The PDK used here is ASAP7 with modified .lib files: the timing, capacitance and power values were changed, while the .lef, .gds and wire RC files are unchanged. All results below are for the modified .lib, and differ from what the original PDK gives.

--- src/rtl/if_stage.sv ---
// Instruction-fetch front end: drives fetch PC, issues aligned pair requests to the
// i-cache, tracks in-flight requests by epoch and delivers registered pairs to decode.
module if_stage #(
    parameter logic [31:0] RESET_PC     = 32'h1c000000,
    parameter int unsigned MAX_INFLIGHT = 2,
    parameter logic [6:0]  EXP_ADEF     = 7'h08
) (
    input  logic        clk,
    input  logic        rstn,
    input  logic        flush,
    input  logic [31:0] flush_target,
    input  logic        set_pc,
    input  logic [31:0] set_pc_target,
    input  logic        id_full,
    output logic [31:0] bp_pc,
    input  logic [31:0] bp_next_pc,
    input  logic        bp_first_jmp,
    output logic        ic_req_valid,
    output logic [31:0] ic_req_addr,
    input  logic        ic_req_ready,
    input  logic        ic_resp_valid,
    input  logic [63:0] ic_resp_data,
    input  logic [6:0]  ic_resp_exception,
    output logic        out_valid,
    output logic [31:0] inst0,
    output logic [31:0] inst1,
    output logic [31:0] pc_out,
    output logic [31:0] pc_next_out,
    output logic        first_inst_jmp,
    output logic [6:0]  exception_out,
    output logic [31:0] badv_out
);
    localparam int unsigned PW = (MAX_INFLIGHT > 1) ? $clog2(MAX_INFLIGHT) : 1;
    localparam int unsigned CW = $clog2(MAX_INFLIGHT + 1);

    typedef struct packed {
        logic [31:0] pc;
        logic [31:0] next;
        logic        first_jmp;
        logic [1:0]  epoch;
        logic        adef;
    } entry_t;

    logic [31:0]   pc_q, pc_d;
    logic [1:0]    epoch_q, epoch_d;
    logic          halt_q, halt_d;
    entry_t        fifo_q [MAX_INFLIGHT];
    entry_t        fifo_d [MAX_INFLIGHT];
    logic [PW-1:0] wr_ptr_q, wr_ptr_d;
    logic [PW-1:0] rd_ptr_q, rd_ptr_d;
    logic [CW-1:0] cnt_q, cnt_d;

    logic          out_valid_q, out_valid_d;
    logic [31:0]   inst0_q, inst0_d;
    logic [31:0]   inst1_q, inst1_d;
    logic [31:0]   pc_out_q, pc_out_d;
    logic [31:0]   pc_next_out_q, pc_next_out_d;
    logic          first_inst_jmp_q, first_inst_jmp_d;
    logic [6:0]    exception_out_q, exception_out_d;
    logic [31:0]   badv_out_q, badv_out_d;

    logic   redirect, has_room, fire, adef_push, push, pop;
    entry_t head, new_entry;

    function automatic logic [PW-1:0] ptr_inc(input logic [PW-1:0] p);
        return (p == PW'(MAX_INFLIGHT - 1)) ? '0 : p + 1'b1;
    endfunction

    assign redirect     = flush | set_pc;
    assign has_room     = cnt_q < CW'(MAX_INFLIGHT);
    assign ic_req_valid = ~id_full & ~redirect & has_room & (pc_q[1:0] == 2'b00);
    assign fire         = ic_req_valid & ic_req_ready;
    // A misaligned PC queues one exception-only entry, then fetch parks until a redirect.
    assign adef_push    = ~id_full & ~redirect & has_room & (pc_q[1:0] != 2'b00) & ~halt_q;
    assign push         = fire | adef_push;
    assign head         = fifo_q[rd_ptr_q];
    assign pop          = (cnt_q != '0) & (head.adef | ic_resp_valid);

    assign bp_pc       = pc_q;
    assign ic_req_addr = {pc_q[31:3], 3'b000};

    always_comb begin
        new_entry.pc        = pc_q;
        new_entry.next      = bp_next_pc;
        new_entry.first_jmp = bp_first_jmp & ~pc_q[2] & ~adef_push;
        new_entry.epoch     = epoch_q;
        new_entry.adef      = adef_push;
    end

    always_comb begin
        pc_d    = pc_q;
        epoch_d = epoch_q;
        halt_d  = halt_q;
        if (flush) begin
            pc_d    = flush_target;
            epoch_d = epoch_q + 2'd1;
            halt_d  = 1'b0;
        end else if (set_pc) begin
            pc_d    = set_pc_target;
            epoch_d = epoch_q + 2'd1;
            halt_d  = 1'b0;
        end else begin
            if (fire) pc_d = bp_next_pc;
            if (adef_push) halt_d = 1'b1;
        end
    end

    always_comb begin
        fifo_d   = fifo_q;
        wr_ptr_d = wr_ptr_q;
        rd_ptr_d = rd_ptr_q;
        if (push) begin
            fifo_d[wr_ptr_q] = new_entry;
            wr_ptr_d         = ptr_inc(wr_ptr_q);
        end
        if (pop) rd_ptr_d = ptr_inc(rd_ptr_q);
        cnt_d = cnt_q + CW'(push) - CW'(pop);
    end

    always_comb begin
        out_valid_d      = 1'b0;
        inst0_d          = inst0_q;
        inst1_d          = inst1_q;
        pc_out_d         = pc_out_q;
        pc_next_out_d    = pc_next_out_q;
        first_inst_jmp_d = first_inst_jmp_q;
        exception_out_d  = exception_out_q;
        badv_out_d       = badv_out_q;
        if (pop) begin
            // Entries from an older epoch, or popping during a redirect, are dropped silently.
            out_valid_d      = (head.epoch == epoch_q) & ~redirect;
            pc_out_d         = head.pc;
            pc_next_out_d    = head.next;
            first_inst_jmp_d = head.first_jmp;
            if (head.adef) begin
                inst0_d         = '0;
                inst1_d         = '0;
                exception_out_d = EXP_ADEF;
                badv_out_d      = head.pc;
            end else begin
                inst0_d         = ic_resp_data[31:0];
                inst1_d         = ic_resp_data[63:32];
                exception_out_d = ic_resp_exception;
                badv_out_d      = (ic_resp_exception != '0) ? {head.pc[31:3], 3'b000} : '0;
            end
        end
    end

    always_ff @(posedge clk) begin
        if (!rstn) begin
            pc_q             <= RESET_PC;
            epoch_q          <= '0;
            halt_q           <= 1'b0;
            wr_ptr_q         <= '0;
            rd_ptr_q         <= '0;
            cnt_q            <= '0;
            for (int unsigned i = 0; i < MAX_INFLIGHT; i++) fifo_q[i] <= '0;
            out_valid_q      <= 1'b0;
            inst0_q          <= '0;
            inst1_q          <= '0;
            pc_out_q         <= '0;
            pc_next_out_q    <= '0;
            first_inst_jmp_q <= 1'b0;
            exception_out_q  <= '0;
            badv_out_q       <= '0;
        end else begin
            pc_q             <= pc_d;
            epoch_q          <= epoch_d;
            halt_q           <= halt_d;
            wr_ptr_q         <= wr_ptr_d;
            rd_ptr_q         <= rd_ptr_d;
            cnt_q            <= cnt_d;
            fifo_q           <= fifo_d;
            out_valid_q      <= out_valid_d;
            inst0_q          <= inst0_d;
            inst1_q          <= inst1_d;
            pc_out_q         <= pc_out_d;
            pc_next_out_q    <= pc_next_out_d;
            first_inst_jmp_q <= first_inst_jmp_d;
            exception_out_q  <= exception_out_d;
            badv_out_q       <= badv_out_d;
        end
    end

    assign out_valid      = out_valid_q;
    assign inst0          = inst0_q;
    assign inst1          = inst1_q;
    assign pc_out         = pc_out_q;
    assign pc_next_out    = pc_next_out_q;
    assign first_inst_jmp = first_inst_jmp_q;
    assign exception_out  = exception_out_q;
    assign badv_out       = badv_out_q;

endmodule

--- config.mk ---
export PLATFORM = asap7
export DESIGN_NAME = if_stage
export DESIGN_NICKNAME = d
export VERILOG_FILES = /design/src/rtl/if_stage.sv
export SDC_FILE = /design/constraint.sdc
export NUM_CORES = 1
export LEC_CHECK = 0
export BC_NLDM_LIB_FILES = /design/modified/asap7sc7p5t_AO_RVT_FF_nldm_211120.lib /design/modified/asap7sc7p5t_INVBUF_RVT_FF_nldm_220122.lib /design/modified/asap7sc7p5t_OA_RVT_FF_nldm_211120.lib /design/modified/asap7sc7p5t_SIMPLE_RVT_FF_nldm_211120.lib /design/modified/asap7sc7p5t_SEQ_RVT_FF_nldm_220123.lib
export BUFFER_PORTS_ARGS = -buffer_cell BUFx4_ASAP7_75t_R
export CORE_ASPECT_RATIO = 1.25
export CORE_MARGIN = 3
export CORE_UTILIZATION = 50
export CORNER = BC
export DETAILED_ROUTE_END_ITERATION = 10
export PLACE_DENSITY = 0.88
export SYNTH_ARGS = -nofsm -noshare
export SYNTH_HDL_FRONTEND = slang
export SYNTH_SLANG_ARGS = --single-unit
--- constraint.sdc ---
# times in ps, capacitances in fF
create_clock -name clk -period 150 [get_ports clk]
set_input_delay 15 -clock clk [delete_from_list [all_inputs] [get_ports clk]]
set_output_delay 15 -clock clk [all_outputs]
set_load 3 [all_outputs]
--- asap7_excerpts/config.mk ---
# From asap7/config.mk (excerpt)
# A value set with ?= is a default, which the design's own settings replace.
export DONT_USE_CELLS          = *x1p*_ASAP7* *xp*_ASAP7*
export DONT_USE_CELLS          += SDF* ICG*
export IO_PLACER_H             ?= M4
export IO_PLACER_V             ?= M5
export PLACE_DENSITY ?= 0.60
export MIN_ROUTING_LAYER       ?= M2
export MIN_CLK_ROUTING_LAYER   ?= M4
export MAX_ROUTING_LAYER       ?= M7
--- asap7_excerpts/tech.lef ---
# From asap7/lef/asap7_tech_1x_201209.lef (excerpt)
LAYER M1
  TYPE ROUTING ;
  DIRECTION VERTICAL ;
  PITCH 0.036 ;
  WIDTH 0.018 ;
END M1
LAYER M2
  TYPE ROUTING ;
  DIRECTION HORIZONTAL ;
  WIDTH 0.018 ;
  PITCH 0.045 0.036 ;
END M2
LAYER M3
  TYPE ROUTING ;
  DIRECTION VERTICAL ;
  PITCH 0.036 ;
  WIDTH 0.018 ;
END M3
LAYER M4
  TYPE ROUTING ;
  DIRECTION HORIZONTAL ;
  PITCH 0.048 ;
  WIDTH 0.024 ;
END M4
LAYER M5
  TYPE ROUTING ;
  DIRECTION VERTICAL ;
  PITCH 0.048 ;
  WIDTH 0.024 ;
END M5
LAYER M6
  TYPE ROUTING ;
  DIRECTION HORIZONTAL ;
  PITCH 0.064 ;
  WIDTH 0.032 ;
END M6
LAYER M7
  TYPE ROUTING ;
  DIRECTION VERTICAL ;
  PITCH 0.064 ;
  WIDTH 0.032 ;
  TYPE ROUTING ;
  DIRECTION VERTICAL ;
END M7
# From asap7/lef/asap7sc7p5t_28_R_1x_220121a.lef (excerpt)
SITE asap7sc7p5t
  CLASS CORE ;
  SIZE 0.054 BY 0.270 ;
END asap7sc7p5t
--- asap7_excerpts/setRC.tcl ---
# From asap7/setRC.tcl (excerpt)
# Resistance in kohm and capacitance in fF, per um of wire. Final timing uses extracted values instead.
set_layer_rc -layer M2 -resistance 4.62311E-02 -capacitance 1.84542E-01
set_layer_rc -layer M3 -resistance 3.63251E-02 -capacitance 1.53955E-01
set_layer_rc -layer M4 -resistance 2.03083E-02 -capacitance 1.89434E-01
set_layer_rc -layer M5 -resistance 1.93005E-02 -capacitance 1.71593E-01
set_layer_rc -layer M6 -resistance 1.18619E-02 -capacitance 1.76146E-01
set_layer_rc -layer M7 -resistance 1.25311E-02 -capacitance 1.47030E-01
set_wire_rc -signal -resistance 3.23151E-02 -capacitance 1.73323E-01
set_wire_rc -clock -resistance 5.13971E-02 -capacitance 1.44549E-01
--- asap7_excerpts/modified/cells.lib ---
/* modified .lib: these are not the original PDK's values */
/* Excerpt of the modified library that the flow read. It holds, for a selection of cell families,
   the type with the most instances after synthesis (run 1). It also covers part of the worst setup
   path after synthesis (run 1). Delay tables are given for some arcs of that path, cut to the rows
   and columns near its slews and loads. Where several tables fit an arc's edges, the slowest sets
   its delay; tables that set no delay on this path are left out. The other tables are samples, cut
   to their first index points. Units and nominal conditions, the same in each file, are given once.
   Everything else is left out. */
/* /design/modified/asap7sc7p5t_AO_RVT_FF_nldm_211120.lib (modified) */
library (asap7sc7p5t_AO_RVT_FF_nldm_211120) {
  delay_model : table_lookup;
  capacitive_load_unit (1,ff);
  leakage_power_unit : "1pW";
  time_unit : "1ps";
  voltage_unit : "1V";
  nom_voltage : 0.77;
  lu_table_template (delay_template_7x7_x1) {
    variable_1 : input_net_transition;
    variable_2 : total_output_net_capacitance;
  }
  cell (AO21x1_ASAP7_75t_R) {
    area : 0.08748;
    leakage_power () {
      value : 123.843;
    }
    pin (Y) {
      direction : output;
      function : "(A1 * A2) + (B)";
    }
    pin (A1) {
      direction : input;
      capacitance : 0.632408;
      rise_capacitance : 0.632408;
      fall_capacitance : 0.623829;
    }
    pin (A2) {
      direction : input;
      capacitance : 0.646856;
      rise_capacitance : 0.646856;
      fall_capacitance : 0.646681;
    }
    pin (B) {
      direction : input;
      capacitance : 0.647152;
      rise_capacitance : 0.639354;
      fall_capacitance : 0.647152;
    }
  }
  cell (AOI21x1_ASAP7_75t_R) {
    area : 0.11664;
    pin (Y) {
      direction : output;
      function : "(!A1 * !B) + (!A2 * !B)";
      timing () {
        related_pin : "B";
        timing_sense : negative_unate;
        timing_type : combinational;
        when : "(A1 * !A2)";
        cell_rise (delay_template_7x7_x1) {
          index_1 ("5, 10");
          index_2 ("2.88, 5.76, 11.52");
          values ( \
            "9.2603, 14.3985, 24.6368", \
            "10.2892, 15.4526, 25.6872" \
          );
        }
      }
    }
    pin (A1) {
      direction : input;
      capacitance : 1.26459;
      rise_capacitance : 1.24775;
      fall_capacitance : 1.26459;
    }
    pin (A2) {
      direction : input;
      capacitance : 1.11157;
      rise_capacitance : 1.11062;
      fall_capacitance : 1.11157;
    }
    pin (B) {
      direction : input;
      capacitance : 1.26645;
      rise_capacitance : 1.26645;
      fall_capacitance : 1.26391;
    }
  }
}
/* /design/modified/asap7sc7p5t_INVBUF_RVT_FF_nldm_220122.lib (modified) */
library (asap7sc7p5t_INVBUF_RVT_FF_nldm_211120) {
  lu_table_template (delay_template_7x7_x1) {
    variable_1 : input_net_transition;
    variable_2 : total_output_net_capacitance;
  }
  cell (BUFx2_ASAP7_75t_R) {
    area : 0.0729;
    leakage_power () {
      value : 124.379;
    }
    pin (Y) {
      direction : output;
      function : "A";
    }
    pin (A) {
      direction : input;
      capacitance : 0.69245;
      rise_capacitance : 0.69245;
      fall_capacitance : 0.692047;
    }
  }
  cell (BUFx3_ASAP7_75t_R) {
    area : 0.08748;
    pin (Y) {
      direction : output;
      function : "A";
      timing () {
        related_pin : "A";
        timing_sense : positive_unate;
        timing_type : combinational;
        cell_rise (delay_template_7x7_x1) {
          index_1 ("10, 20");
          index_2 ("5.76, 11.52");
          values ( \
            "13.9549, 18.1475", \
            "16.1116, 20.2702" \
          );
        }
      }
    }
    pin (A) {
      direction : input;
      capacitance : 0.832216;
      rise_capacitance : 0.832039;
      fall_capacitance : 0.832216;
    }
  }
  cell (INVx1_ASAP7_75t_R) {
    area : 0.04374;
    leakage_power () {
      value : 43.7057;
    }
    pin (Y) {
      direction : output;
      function : "!A";
      timing () {
        related_pin : "A";
        timing_sense : negative_unate;
        timing_type : combinational;
        cell_rise (delay_template_7x7_x1) {
          index_1 ("5, 10");
          index_2 ("0.72, 1.44, 2.88");
          values ( \
            "4.01549, 5.54232, 8.53211", \
            "5.15819, 6.84248, 9.8188" \
          );
        }
      }
    }
    pin (A) {
      direction : input;
      capacitance : 0.970877;
      rise_capacitance : 0.970823;
      fall_capacitance : 0.970877;
    }
  }
}
/* /design/modified/asap7sc7p5t_OA_RVT_FF_nldm_211120.lib (modified) */
library (asap7sc7p5t_OA_RVT_FF_nldm_211120) {
  lu_table_template (delay_template_7x7_x1) {
    variable_1 : input_net_transition;
    variable_2 : total_output_net_capacitance;
  }
  power_lut_template (power_template_7x7_x1) {
    variable_1 : input_transition_time;
    variable_2 : total_output_net_capacitance;
  }
  cell (OA211x2_ASAP7_75t_R) {
    area : 0.11664;
    leakage_power () {
      value : 212.049;
    }
    pin (Y) {
      direction : output;
      function : "(A1 * B * C) + (A2 * B * C)";
      internal_power () {
        related_pin : "C";
        when : "(!A1 * A2 * B)";
        rise_power (power_template_7x7_x1) {
          index_1 ("5, 10");
          index_2 ("1.44, 2.88");
          values ( \
            "0.208009, 0.213447", \
            "0.20608, 0.211334" \
          );
        }
      }
    }
    pin (A1) {
      direction : input;
      capacitance : 0.719751;
      rise_capacitance : 0.71373;
      fall_capacitance : 0.719751;
    }
    pin (A2) {
      direction : input;
      capacitance : 0.758657;
      rise_capacitance : 0.758189;
      fall_capacitance : 0.758657;
    }
    pin (B) {
      direction : input;
      capacitance : 0.581233;
      rise_capacitance : 0.581233;
      fall_capacitance : 0.572287;
    }
    pin (C) {
      direction : input;
      capacitance : 0.594857;
      rise_capacitance : 0.594857;
      fall_capacitance : 0.584059;
    }
  }
  cell (OA21x2_ASAP7_75t_R) {
    area : 0.10206;
    pin (Y) {
      direction : output;
      function : "(A1 * B) + (A2 * B)";
      timing () {
        related_pin : "A2";
        timing_sense : positive_unate;
        timing_type : combinational;
        cell_rise (delay_template_7x7_x1) {
          index_1 ("5, 10, 20, 40, 80");
          index_2 ("1.44, 2.88, 5.76");
          values ( \
            "15.5186, 18.1088, 22.5672", \
            "16.9245, 19.5142, 23.9677", \
            "19.7052, 22.2882, 26.7437", \
            "23.5096, 26.16, 30.6853", \
            "28.5487, 31.243, 35.7816" \
          );
        }
      }
    }
    pin (A1) {
      direction : input;
      capacitance : 0.822415;
      rise_capacitance : 0.81146;
      fall_capacitance : 0.822415;
    }
    pin (A2) {
      direction : input;
      capacitance : 0.862492;
      rise_capacitance : 0.862492;
      fall_capacitance : 0.8624;
    }
    pin (B) {
      direction : input;
      capacitance : 0.846307;
      rise_capacitance : 0.846307;
      fall_capacitance : 0.836905;
    }
  }
}
/* /design/modified/asap7sc7p5t_SIMPLE_RVT_FF_nldm_211120.lib (modified) */
library (asap7sc7p5t_SIMPLE_RVT_FF_nldm_250407) {
  lu_table_template (delay_template_7x7) {
    variable_1 : input_net_transition;
    variable_2 : total_output_net_capacitance;
  }
  power_lut_template (power_template_7x7) {
    variable_1 : input_transition_time;
    variable_2 : total_output_net_capacitance;
  }
  cell (AND2x2_ASAP7_75t_R) {
    area : 0.08748;
    cell_leakage_power : 208.368;
    leakage_power () {
      value : 208.368;
    }
    pin (Y) {
      direction : output;
      function : "(A * B)";
      timing () {
        related_pin : "A";
        timing_sense : positive_unate;
        timing_type : combinational;
        cell_fall (delay_template_7x7) {
          index_1 ("10, 20");
          index_2 ("1.44, 2.88");
          values ( \
            "11.8727, 13.4972", \
            "14.2673, 15.8926" \
          );
        }
      }
    }
    pin (A) {
      direction : input;
      capacitance : 0.825669;
      rise_capacitance : 0.825669;
      fall_capacitance : 0.809185;
    }
    pin (B) {
      direction : input;
      capacitance : 0.842436;
      rise_capacitance : 0.841163;
      fall_capacitance : 0.842436;
    }
  }
  cell (AND3x1_ASAP7_75t_R) {
    area : 0.08748;
    pin (Y) {
      direction : output;
      function : "(A * B * C)";
      timing () {
        related_pin : "C";
        timing_sense : positive_unate;
        timing_type : combinational;
        cell_rise (delay_template_7x7) {
          index_1 ("5, 10, 20");
          index_2 ("0.72, 1.44, 2.88");
          values ( \
            "12.3368, 14.2124, 17.4179", \
            "12.8189, 14.6911, 17.8984", \
            "13.6819, 15.5604, 18.7763" \
          );
        }
      }
    }
    pin (A) {
      direction : input;
      capacitance : 0.95385;
      rise_capacitance : 0.952536;
      fall_capacitance : 0.95385;
    }
    pin (B) {
      direction : input;
      capacitance : 0.894173;
      rise_capacitance : 0.894173;
      fall_capacitance : 0.877863;
    }
    pin (C) {
      direction : input;
      capacitance : 0.942309;
      rise_capacitance : 0.942309;
      fall_capacitance : 0.924878;
    }
  }
  cell (NAND2x1_ASAP7_75t_R) {
    area : 0.08748;
    cell_leakage_power : 99.311;
    leakage_power () {
      value : 99.311;
    }
    pin (Y) {
      direction : output;
      function : "(!A) + (!B)";
      timing () {
        related_pin : "A";
        timing_sense : negative_unate;
        timing_type : combinational;
        cell_rise (delay_template_7x7) {
          index_1 ("5, 10");
          index_2 ("0.72, 1.44");
          values ( \
            "6.20395, 7.80576", \
            "7.51518, 9.12656" \
          );
        }
      }
      internal_power () {
        related_pin : "B";
        rise_power (power_template_7x7) {
          index_1 ("5, 10, 20");
          index_2 ("0.72, 1.44");
          values ( \
            "0.246042, 0.269004", \
            "0.224405, 0.244327", \
            "0.216756, 0.228674" \
          );
        }
      }
    }
    pin (A) {
      direction : input;
      capacitance : 1.18688;
      rise_capacitance : 1.18688;
      fall_capacitance : 1.14984;
    }
    pin (B) {
      direction : input;
      capacitance : 1.1886;
      rise_capacitance : 1.18683;
      fall_capacitance : 1.1886;
    }
  }
  cell (NOR2x1_ASAP7_75t_R) {
    area : 0.08748;
    cell_leakage_power : 66.9744;
    leakage_power () {
      value : 66.9744;
    }
    pin (Y) {
      direction : output;
      function : "(!A * !B)";
      timing () {
        related_pin : "A";
        timing_sense : negative_unate;
        timing_type : combinational;
        cell_rise (delay_template_7x7) {
          index_1 ("5, 10");
          index_2 ("0.72, 1.44, 2.88");
          values ( \
            "6.31528, 8.07355, 11.5125", \
            "7.44964, 9.26403, 12.7202" \
          );
        }
      }
    }
    pin (A) {
      direction : input;
      capacitance : 1.12212;
      rise_capacitance : 1.08433;
      fall_capacitance : 1.12212;
    }
    pin (B) {
      direction : input;
      capacitance : 1.13732;
      rise_capacitance : 1.13732;
      fall_capacitance : 1.1353;
    }
  }
  cell (OR2x2_ASAP7_75t_R) {
    area : 0.08748;
    cell_leakage_power : 128.159;
    leakage_power () {
      value : 128.159;
    }
    pin (Y) {
      direction : output;
      function : "(A) + (B)";
      timing () {
        related_pin : "A";
        timing_sense : positive_unate;
        timing_type : combinational;
        cell_rise (delay_template_7x7) {
          index_1 ("5, 10");
          index_2 ("1.44, 2.88, 5.76");
          values ( \
            "10.1414, 11.8137, 14.7617", \
            "11.2495, 12.9175, 15.8709" \
          );
        }
      }
    }
    pin (A) {
      direction : input;
      capacitance : 0.585601;
      rise_capacitance : 0.572741;
      fall_capacitance : 0.585601;
    }
    pin (B) {
      direction : input;
      capacitance : 0.583483;
      rise_capacitance : 0.583483;
      fall_capacitance : 0.5829;
    }
  }
  cell (TIELOx1_ASAP7_75t_R) {
    area : 0.04374;
    cell_leakage_power : 2.10744;
    leakage_power () {
      value : 2.10744;
    }
    pin (L) {
      direction : output;
      function : "0";
    }
  }
  cell (XNOR2x2_ASAP7_75t_R) {
    area : 0.16038;
    cell_leakage_power : 199.131;
    leakage_power () {
      value : 199.131;
    }
    pin (Y) {
      direction : output;
      function : "(A * B) + (!A * !B)";
      timing () {
        related_pin : "A";
        timing_sense : non_unate;
        timing_type : combinational;
        cell_rise (delay_template_7x7) {
          index_1 ("5, 10, 20");
          index_2 ("1.44, 2.88, 5.76");
          values ( \
            "15.7588, 17.4821, 20.5759", \
            "16.6369, 18.3643, 21.455", \
            "18.1738, 19.8989, 22.9976" \
          );
        }
      }
    }
    pin (A) {
      direction : input;
      capacitance : 1.23375;
      rise_capacitance : 1.22645;
      fall_capacitance : 1.23375;
    }
    pin (B) {
      direction : input;
      capacitance : 1.15635;
      rise_capacitance : 1.15635;
      fall_capacitance : 1.04677;
    }
  }
}
/* /design/modified/asap7sc7p5t_SEQ_RVT_FF_nldm_220123.lib (modified) */
library (asap7sc7p5t_SEQ_RVT_FF_nldm_220123) {
  lu_table_template (delay_template_7x7) {
    variable_1 : input_net_transition;
    variable_2 : total_output_net_capacitance;
  }
  power_lut_template (passive_power_template_7x1) {
    variable_1 : input_transition_time;
  }
  cell (DFFHQNx1_ASAP7_75t_R) {
    area : 0.2916;
    leakage_power () {
      value : 239.61;
    }
    pin (QN) {
      direction : output;
      function : "IQN";
      timing () {
        related_pin : "CLK";
        timing_sense : non_unate;
        timing_type : rising_edge;
        cell_fall (delay_template_7x7) {
          index_1 ("5, 10");
          index_2 ("1.44, 2.88, 5.76, 11.52");
          values ( \
            "21.8313, 25.355, 30.7596, 39.7739", \
            "22.7634, 26.2879, 31.6919, 40.6973" \
          );
        }
      }
    }
    pin (CLK) {
      direction : input;
      capacitance : 0.725594;
      rise_capacitance : 0.719254;
      fall_capacitance : 0.725594;
      internal_power () {
        when : "(!D * !QN)";
        fall_power (passive_power_template_7x1) {
          index_1 ("5, 10, 20");
          values ( \
            "0.598549, 0.593718, 0.589418" \
          );
        }
      }
    }
    pin (D) {
      direction : input;
      capacitance : 0.863676;
      rise_capacitance : 0.863676;
      fall_capacitance : 0.860766;
    }
    ff (IQN,IQNN) {
      clocked_on : "CLK";
      next_state : "!D";
    }
  }
}
(results with the modified .lib)
=== Cells and area after synthesis (run 1), for the excerpt's cell types ===
{| class="wikitable"
|+ Instances and area
! cell !! number !! area of all instances (um^2)
|-
| DFFHQNx1 || 344 || 100.310
|-
| INVx1 || 251 || 10.979
|-
| OA211x2 || 230 || 26.827
|-
| BUFx2 || 181 || 13.195
|-
| NAND2x1 || 168 || 14.697
|-
| AND2x2 || 145 || 12.685
|-
| OA21x2 || 134 || 13.676
|-
| OR2x2 || 99 || 8.661
|-
| AND3x1 || 87 || 7.611
|-
| AO21x1 || 47 || 4.112
|-
| NOR2x1 || 30 || 2.624
|-
| BUFx3 || 20 || 1.750
|-
| XNOR2x2 || 4 || 0.642
|-
| AOI21x1 || 2 || 0.233
|-
| TIELOx1 || 1 || 0.044
|-
| other types (15) || 89 || 12.699
|-
| all cells || 1832 || 230.743
|}

=== Slew, load and delay along the worst setup path after synthesis (run 1) ===
OpenSTA, ideal clock, no wires.

* Path type: flip-flop to flip-flop
* Clock arrival at the launching flip-flop: 0.0 ps

{| class="wikitable"
|+ Arcs
! cell !! arc !! edge in and out !! input slew (ps) !! fanout !! output load (fF) !! cell delay (ps)
|-
| DFFHQNx1 || CLK->QN || rise->fall || 0.0 || 3 || 4.28 || 27.1
|-
| AND2x2 || A->Y || fall->fall || 19.1 || 2 || 1.91 || 14.6
|-
| AOI21x1 || B->Y || fall->rise || 6.2 || 9 || 8.63 || 19.8
|-
| OA21x2 || A2->Y || rise->rise || 38.2 || 4 || 3.04 || 26.1
|-
| BUFx3 || A->Y || rise->rise || 14.2 || 10 || 8.66 || 17.0
|-
| BUFx3 || A->Y || rise->rise || 16.1 || 10 || 9.42 || 17.9
|-
| AND3x1 || C->Y || rise->rise || 17.3 || 1 || 0.86 || 13.8
|-
| OA21x2 || A2->Y || rise->rise || 7.4 || 1 || 0.86 || 15.1
|}

* Data arrival time: 151.3 ps
* Required time: 140.8 ps
* Path slack: -10.6 ps

(results with the modified .lib)
==> results.py, run 1 <==
metrics = {
    "status": {
        "outcome": "finished, violations left",
        "violations": "setup timing",
    },
    "setup_path": {
        "critPathMostFrequentCell": "BUFx12f",
        "endpoint_kind": "flip-flop",
        "crit_type": "flip-flop to flip-flop",
        "cp-start-kind": "flip-flop",
        "r2r_start": "rd_ptr_q",
        "crit_path_max_incr_delay_ps": 32,
        "required_ps": 198,
        "cp_top_family": "buffers and inverters",
        "path_cells": "BUFx3 -> BUFx12f -> BUFx12f -> NAND2x1 -> OA21x2 -> OR2x2 -> OA211x2",
        "critPathBufInv": 3,
        "arrival_ps": 231,
        "cp-startpoint": "rd_ptr_q",
        "crit_fanout": 32,
        "slowest_stage": "DFFHQNx2",
    },
    "sta": {
        "fin_ws_ps": -32.6,
        "fin_crit_sh_pct": 122,
        "fin_crit_ps": 183,
        "worst_slew_pin_slew_ps": 96.3,
        "slew_headroom_pct": 69.9,
        "hold_viol": 0,
        "finalSetupViolations": 257,
        "clock.fmax_ghz": 5.48,
        "rsz0062_at_grt": "yes",
        "maxSlewViolCount": 0,
        "fin_skew_ps": 6.43,
    },
    "placed_design": {
        "place_area_um2": 274,
        "portBuffers": 405,
        "dp_hpwl_um": 5320,
        "gp_congestion": 0.582,
    },
    "logic_synthesis": {
        "synthXorXnorAreaFrac_pct": 0.278,
        "synth_comb_area_leader": "compound AO/OA/AOI/OAI gates",
        "synth_compound_area_share_pct": 23.5,
        "synth.avg_cell_area_um2": 0.126,
        "synth_largest_area_cell": "DFFHQNx1",
        "synth_cell_types": 30,
        "yosys-top-cells-area": "DFFHQNx1, OA211x2, NAND2x1, OA21x2, BUFx2",
        "synthTopCellsByCount": "DFFHQNx1, INVx1, OA211x2, BUFx2, NAND2x1",
        "yosysWarnings": 1,
        "synthCells": 1832,
        "synth_most_common_cell": "DFFHQNx1",
        "synth.top_cell.area_share_pct": 43.5,
        "synth_fa_ha_area_share_pct": 0,
        "syn_area_um2": 231,
        "synth-async-reset-ratio_pct": 0,
        "seq_area_frac_synth_pct": 43.5,
        "ys_seq_elements": 344,
        "synth-main-ff-cell": "DFFHQNx1",
        "synth-simple-area-share_pct": 20.8,
    },
    "power": {
        "p_leak_uw": 0.384,
        "peakVddDrop_mv": 13.1,
        "cellPowerDensity_nw_per_um2": 25700,
    },
    "cts": {
        "h-tree-depth": 1,
        "cts_buffers": 18,
        "clockRootBuffer": "BUFx8",
        "clock_sinks": 344,
        "cts_max_path_buffers": 3,
        "path_clk_slew_ps": 19,
        "clk_latency_ps": 59,
        "cts_tree": "done",
    },
    "routing": {
        "wl_m4_um": 1060,
        "drt_iter0_drc": 508,
        "viasPerCell": 7.38,
        "wl_per_cell_um": 2.95,
        "drc_errors": 0,
        "vias": 19406,
        "m3RoutedLength_um": 3800,
        "drt-pass1-iter-count": 5,
        "finalWirelength_um": 7770,
        "final_antenna_net_count": 0,
        "wl_m2_um": 2340,
    },
    "finish": {
        "diodes": 0,
        "final_util_pct": 68.5,
        "fillers": 1832,
        "layout.nets": 2618,
        "drive_above_1_share_pct": 59.8,
        "area_growth_pct": 35.2,
        "stdcell_area_um2": 312,
    },
    "global_routing": {
        "grt_pass1_wl_um": 10600,
        "overflow": 0,
        "grt_pass1_vias": 17618,
        "grt_usage_pct": 11.0,
        "grt_max_degree": 54,
    },
    "die": {
        "num_rows": 88,
        "core_um2": 455,
        "die_h_um": 30.0,
        "pin_count": 409,
        "die_area_um2": 757,
        "initial_core_util_pct": 50.7,
        "die_w_um": 25.2,
    },
    "run": {
        "cap_violations": 0,
    },
    "hold_path": {
        "hold_path.startpoint": "flush_target[15]",
        "hp-class": "input pin to flip-flop",
    },
}
==> per-layer routing <==
metal  up-vias  share of wire, %  GRT usage, %
M1        7159                 -             -
M2       10231                30          21.1
M3        1686                49          23.2
M4         328                14          4.27
M5           2               7.3          4.83
M6           0                 0             0
M7           -                 0             0
==> worst min-delay path: stages <==
cell     delay, ps
BUFx4           13
OA211x2         21
OA21x2          17
==> cell families (layout without fill, tap and decap cells) <==
kind of cell / Yosys count / count (layout)
simple gates: 542 / 542
compound gates: 476 / 476
buf+inv: 465 / 1086
flops: 344 / 344
xor+xnor: 4 / 4
other cells: 1 / 3
==> power by group <==
part	leakage, µW	switching, µW	internal [µW]
logic	0.284	760	1030
registers	0.0899	104	2980
clock network	0.00968	1620	1540
==> flip-flops by register name (all words and copies together), names as in the netlist, 2 cells and up <==
| register | flops |
|---|---|
| fifo_q | 136 |
| inst0 | 32 |
| epoch_q | 2 |
| pc_out | 32 |
| exception_out | 7 |
| badv_out | 32 |
| inst1 | 32 |
| pc_next_out | 32 |
| bp_pc | 32 |
| cnt_q | 2 |
==> metrics by stage <==
step                instances  hold slack, ps  setup WS, ps  setup TNS, ps  power [µW]
floorplan                1834            25.4         -7.62           -805        4120
global placement         2307            26.2         -10.1           -883        4640
detailed placement       2307            26.0         -9.89          -1419        4650
CTS                      2574          0.0338         -10.5           -908        7910
global route             2631          0.0818         -33.8          -3179        8160
finish                   2631            1.54         -32.6          -2260        8030
==> layout make-up <==
cell class / instances / area [µm²] / area share, %
Inverter: 252 / 11.1 / 3.55
Clock inverter: 6 / 0.816 / 0.262
Clock buffer: 26 / 6.46 / 2.07
Timing Repair Buffer: 802 / 83.9 / 26.9
Multi-Input combinational cell: 1022 / 104 / 33.4
Sequential cell: 344 / 100 / 32.2
Tap cell: 176 / 5.13 / 1.65
Tie cell: 3 / 0.131 / 0.0421
==> worst paths after layout <==
kind               endpoint  slack [ps]  cells past startpoint
max               pc_out[6]         -33                      7
min               bp_pc[15]           2                      3
max reg2reg       pc_out[6]         -33                      7
min reg2reg  pc_next_out[6]          26                      1
==> repair_timing <==
action	CTS	global route
hold buffers	215	4
cloned	10	38
gates resized for setup	39	111
pin swaps	84	62
setup buffers	10	20
setup endpoints to repair	233	266
endpoints found under the hold margin	157	5
==> placed cells by master (no fill, tap or decap), drive strengths merged, types with 3 or more instances in the layout <==
| cell type | count |
|---|---|
| AOI211 | 33 |
| OR3 | 5 |
| AND3 | 87 |
| OR2 | 99 |
| AO21 | 47 |
| OA21 | 134 |
| TIELO | 3 |
| BUF | 828 |
| AND2 | 145 |
| INV | 257 |
| OA211 | 230 |
| XNOR2 | 4 |
| DFFHQN | 344 |
| NAND2 | 168 |
| AO32 | 29 |
| NOR2 | 31 |
Note: power is estimated with default switching activity, not from simulation.
==> run 2, diff against run 1 <==
CELL_PAD_IN_SITES_DETAIL_PLACEMENT = 1   (was default)
CELL_PAD_IN_SITES_GLOBAL_PLACEMENT = 1   (was default)
CORE_UTILIZATION = 39   (was 50)
PLACE_DENSITY = 0.89   (was 0.88)
(results with the modified .lib)
==> run 2 against run 1 <==
The flow still finishes with violations (setup timing). Critical path depth is the same. Fmax grew 9.6%. Final area grew 0.91%. Wire length grew 12%. Sequential power is essentially flat. Clock power shrank 1%. Via count grew 0.89%. Cell count grew 1.6%. Largest power group unchanged.
==> results.py, run 2 (same netlist as run 1, synthesis figures left out) <==
metrics = {
    "die": {
        "pin_count": 409,
        "initial_core_util_pct": 39.8,
        "die_w_um": 27.8,
        "core_um2": 580,
        "die_h_um": 33.2,
        "num_rows": 99,
        "die_area_um2": 921,
    },
    "sta": {
        "finalSetupViolations": 267,
        "holdWs_ps": 1.65,
        "slew_headroom_pct": 75.2,
        "fin_ws_ps": -16.6,
        "fin_skew_ps": 7.94,
        "clock.fmax_ghz": 6.00,
        "maxSlewViolCount": 0,
        "fin_crit_sh_pct": 111,
        "worst_slew_pin_slew_ps": 79.4,
        "hold_viol": 0,
        "fin_crit_ps": 167,
        "rsz0062_at_grt": "yes",
    },
    "setup_path": {
        "crit_fanout": 8,
        "arrival_ps": 212,
        "r2r.worst_path.cells": 7,
        "cp-start-kind": "flip-flop",
        "required_ps": 196,
        "rr_endpoint": "fifo_q[63]",
        "crit_type": "flip-flop to flip-flop",
        "endpoint_kind": "flip-flop",
        "reg2reg_slack_ps": -17,
        "r2r_start": "bp_pc[1]",
    },
    "cts": {
        "path_clk_slew_ps": 25,
        "cts_tree": "done",
        "h-tree-depth": 1,
        "clk_latency_ps": 57,
        "clock_sinks": 344,
        "clockRootBuffer": "BUFx8",
        "cts_max_path_buffers": 3,
        "cts_buffers": 19,
    },
    "finish": {
        "seq_area_um2": 100,
        "stdcell_area_um2": 315,
        "largest_reg_flops": 136,
        "multiInputGateArea_um2": 104,
        "fillers": 3834,
        "final_cell_mix": "BUFx4, DFFHQNx1, INVx1",
        "diodes": 0,
        "final_common_cell": "BUFx4",
        "largest_register": "fifo_q",
        "layout.nets": 2640,
        "final_util_pct": 54.2,
        "drive_above_1_share_pct": 59.8,
        "area_growth_pct": 36.4,
        "stdcell_count": 2674,
    },
    "power": {
        "cellPowerDensity_nw_per_um2": 25500,
        "peakVddDrop_mv": 18.8,
        "p_leak_uw": 0.389,
    },
    "routing": {
        "viasPerCell": 7.32,
        "drc_errors": 0,
        "final_antenna_net_count": 0,
        "drt_iter0_drc": 341,
        "vias": 19579,
        "wl_per_cell_um": 3.27,
        "finalWirelength_um": 8740,
        "drt-pass1-iter-count": 4,
    },
    "placed_design": {
        "dp_hpwl_um": 5640,
        "gp_congestion": 0.554,
        "placed_cells": 2338,
        "portBuffers": 405,
        "place_ws_ps": -14.9,
        "place_area_um2": 275,
    },
    "hold_path": {
        "min_to": "inst0[10]",
        "whs_path_depth": 5,
        "hp-class": "input pin to flip-flop",
        "hold_path.startpoint": "ic_resp_data[10]",
    },
    "global_routing": {
        "grt_max_degree": 63,
        "grt_pass1_wl_um": 11800,
        "overflow": 0,
        "grt_usage_pct": 10.1,
        "grt_pass1_vias": 18224,
    },
    "status": {
        "violations": "setup timing",
        "outcome": "finished, violations left",
    },
    "run": {
        "cap_violations": 0,
    },
}
[run 2: repair_timing]
| action | CTS | global route |
|---|---|---|
| hold buffers | 226 | 3 |
| endpoints found under the setup margin | 257 | 273 |
| pin swaps | 42 | 57 |
| endpoints found under the hold margin | 160 | 3 |
| gates cloned | 19 | 22 |
| setup buffers | 19 | 25 |
| gates resized for setup | 76 | 100 |
[run 2: routing by layer]
metal,wire [µm],share of wire [%],vias to the layer above,global-route usage (%)
M7,0,0,-,0
M6,0,0,0,0
M5,308,3.5,2,2.22
M4,1100,13,189,4.64
M3,4340,50,1278,21.4
M2,2980,34,10906,20.8
M1,-,-,7204,-
[run 2: worst max-delay path, cell delays in order, from the launching register on]
cell and delay [ps]:
DFFHQNx2 30, AND3x1 17, AO21x2 14, BUFx3 11, AND3x2 17, BUFx6f 13
BUFx4 22, OA211x2 20
[run 2: per-stage QoR]
stage	TNS [ps]	power [µW]
6_report	-1812	8040
5_1_grt	-3032	8190
4_1_cts	-315	7950
3_5_place_dp	-1887	4660
3_3_place_gp	-1306	4640
2_1_floorplan	-805	4120
[run 2: report_power, final]
| part | internal [µW] | switching (µW) | total (µW) |
|---|---|---|---|
| clock network | 1500 | 1630 | 3120 |
| logic | 1050 | 778 | 1830 |
| registers | 2980 | 104 | 3080 |
[run 2: worst max path at each step]
stage	slack, ps	depth (start not counted)	end	startpoint
3_5_place_dp	-15	7	inst0[31]	rd_ptr_q
4_1_cts	-10	5	ic_req_valid	cnt_q[1]
2_1_floorplan	-8	7	exception_out[1]	rd_ptr_q
3_3_place_gp	-10	7	inst1[3]	rd_ptr_q
6_report	-17	7	fifo_q[63]	bp_pc[1]
5_1_grt	-20	8	fifo_q[21]	bp_pc[1]
[run 2: cell type report]
type / instances / share of cell area (%)
Tap cell: 198 / 1.83
Clock inverter: 8 / 0.283
Tie cell: 3 / 0.0417
Timing Repair Buffer: 822 / 27.3
Multi-Input combinational cell: 1023 / 33.2
Sequential cell: 344 / 31.9
Clock buffer: 24 / 1.96
Inverter: 252 / 3.51
==> run 3, diff against run 2 <==
CELL_PAD_IN_SITES_DETAIL_PLACEMENT = 0   (was 1)
CELL_PAD_IN_SITES_GLOBAL_PLACEMENT = 2   (was 1)
CORE_UTILIZATION = 31   (was 39)
PLACE_DENSITY = 0.87   (was 0.89)
(results with the modified .lib)
==> run 3 against run 2 <==
Setup slack lost 4.1 ps. The run still ends with setup timing unresolved. Critical endpoint is now pc_out[22]. Core utilization decreased by 10 points. Cell count is 1.8% higher. Via count shrank 3.5%. Sequential share of layout area shrank 1.1 points. Count of clock-buffer cells in the layout fell by 1. Critical path type unchanged. Sequential cell count did not move. Hold slack got worse by 1.4 ps.
==> results.py, run 3 (same netlist as run 1, synthesis figures left out) <==
metrics = {
    "cts": {
        "h-tree-depth": 1,
        "cts_tree": "done",
        "clock_sinks": 344,
        "clk_latency_ps": 60,
        "cts_max_path_buffers": 3,
        "path_clk_slew_ps": 19,
        "cts_buffers": 19,
        "clockRootBuffer": "BUFx8",
    },
    "die": {
        "pin_count": 409,
        "die_h_um": 36.5,
        "die_area_um2": 1110,
        "num_rows": 112,
        "initial_core_util_pct": 31.3,
        "die_w_um": 30.4,
        "core_um2": 736,
    },
    "setup_path": {
        "reg2reg_slack_ps": -21,
        "rr_endpoint": "pc_out[22]",
        "critPathBufInv": 4,
        "setup.worst_path.end": "pc_out[22]",
        "path_depth": 9,
        "endpoint_kind": "flip-flop",
        "cp-startpoint": "rd_ptr_q",
        "r2r.worst_path.cells": 9,
        "required_ps": 200,
        "path_cells": "AND2x4 -> AOI21x1 -> BUFx3 -> OAI21x1 -> BUFx3 -> BUFx12f -> BUFx12f -> OR2x2 -> OA211x2",
        "r2r_start": "rd_ptr_q",
        "slowest_stage": "DFFHQNx2",
        "cp-start-kind": "flip-flop",
        "crit_path_max_incr_delay_ps": 32,
        "cp_top_family": "buffers and inverters",
        "arrival_ps": 221,
        "crit_fanout": 8,
        "crit_type": "flip-flop to flip-flop",
    },
    "placed_design": {
        "gp_congestion": 0.571,
        "dp_hpwl_um": 5860,
        "portBuffers": 405,
        "place_ws_ps": -8.98,
    },
    "sta": {
        "slew_headroom_pct": 67.6,
        "fin_crit_ps": 171,
        "fin_ws_ps": -20.7,
        "maxSlewViolCount": 0,
        "rsz0062_at_grt": "yes",
        "fin_skew_ps": 9.20,
        "hold_viol": 0,
        "final.setup.tns_ps": -2117,
        "finalSetupViolations": 260,
        "clock.fmax_ghz": 5.86,
        "fin_crit_sh_pct": 114,
        "worst_slew_pin_slew_ps": 104,
    },
    "routing": {
        "drc_errors": 0,
        "finalWirelength_um": 8030,
        "wl_m4_um": 820,
        "drt_iter0_drc": 388,
        "m3RoutedLength_um": 3870,
        "wl_per_cell_um": 2.95,
        "vias": 18898,
        "wl_m2_um": 2780,
        "final_antenna_net_count": 0,
        "drt-pass1-iter-count": 4,
        "viasPerCell": 6.94,
    },
    "power": {
        "p_leak_uw": 0.420,
        "p_comb_share_pct": 23.7,
        "cellPowerDensity_nw_per_um2": 24800,
        "switchingPower_uw": 2510,
        "clkPwrFrac_pct": 38.2,
        "intPower_uw": 5570,
        "swShare_pct": 31.0,
        "peakVddDrop_mv": 10.7,
        "seqPwrFrac_pct": 38.1,
    },
    "global_routing": {
        "grt_usage_pct": 7.97,
        "grt_pass1_wl_um": 11000,
        "grt_pass1_vias": 17347,
        "overflow": 0,
        "grt_max_degree": 53,
    },
    "finish": {
        "layout.nets": 2662,
        "diodes": 0,
        "largest_reg_flops": 136,
        "drive_above_1_share_pct": 60.8,
        "largest_register": "fifo_q",
        "fillers": 3373,
        "final_common_cell": "BUFx4",
        "area_growth_pct": 41.2,
        "final_cell_mix": "BUFx4, DFFHQNx1, INVx1",
    },
    "status": {
        "violations": "setup timing",
        "outcome": "finished, violations left",
    },
    "hold_path": {
        "hp-class": "input pin to flip-flop",
    },
    "run": {
        "cap_violations": 0,
    },
}
==> run 3: worst min path at each step <==
stage	from	end	slack, ps	cells past startpoint
after floorplan	pc_next_out[15]	pc_next_out[15]	25	1
after global placement	pc_next_out[0]	pc_next_out[0]	26	1
after detailed placement	pc_next_out[29]	pc_next_out[29]	26	1
after CTS	flush_target[15]	bp_pc[15]	0.1	3
after global routing	flush_target[31]	bp_pc[31]	0.3	3
final	flush_target[25]	bp_pc[25]	0.2	3
==> run 3: routing by layer <==
metal	GRT usage, %	vias to the layer above	part of all wire [%]
M1	-	7249	-
M2	15.6	10259	35
M3	16.4	1074	48
M4	3.20	312	10
M5	3.58	4	7.0
M6	0	0	0
M7	0	-	0
==> run 3: stage by stage <==
stage	utilization, %	std cells	power, µW	hold slack (ps)	cell area (µm²)
detailed placement	37.6	2372	4690	26.0	277
floorplan	-	1834	4120	25.4	232
CTS	42.7	2675	8010	0.139	314
global route	44.2	2723	8270	0.285	326
global placement	37.6	2372	4680	26.1	277
finish	44.2	2723	8090	0.235	326
==> run 3: power by group through the flow <==
stage	Sequential [µW]	Clock (µW)	Combinational, µW
6_report	3080	3090	1910
4_1_cts	3090	3110	1810
5_1_grt	3080	3210	1970
3_3_place_gp	3170	0	1510
3_5_place_dp	3170	0	1510
2_1_floorplan	3160	0	958
==> run 3: area by class of cell <==
class                   instances  area (µm²)  share of cell area, %
tie cells                       3       0.131                 0.0403
multi-input cells            1023         108                   33.2
clock inverters                10       0.962                  0.295
clock buffers                  23        6.11                   1.88
flip-flops and latches        344         100                   30.8
inverters                     252        11.1                   3.40
repair buffers                844        92.4                   28.4
well taps                     224        6.53                   2.01
==> run 3: what timing repair did <==
action / in CTS / in global routing
pin swaps: 70 / 52
setup endpoints to repair: 247 / 273
resized for setup: 190 / 132
endpoints found under the hold margin: 160 / 3
cloned: 26 / 25
hold buffers: 222 / 3
setup buffers: 23 / 29
==> run 3: worst register-to-register path: cells and delay by family, from the launching register on <==
family / cells / stage delay, ps
simple gates: 2 / 24
buf+inv: 4 / 66
flops: 1 / 32
compound gates: 3 / 43
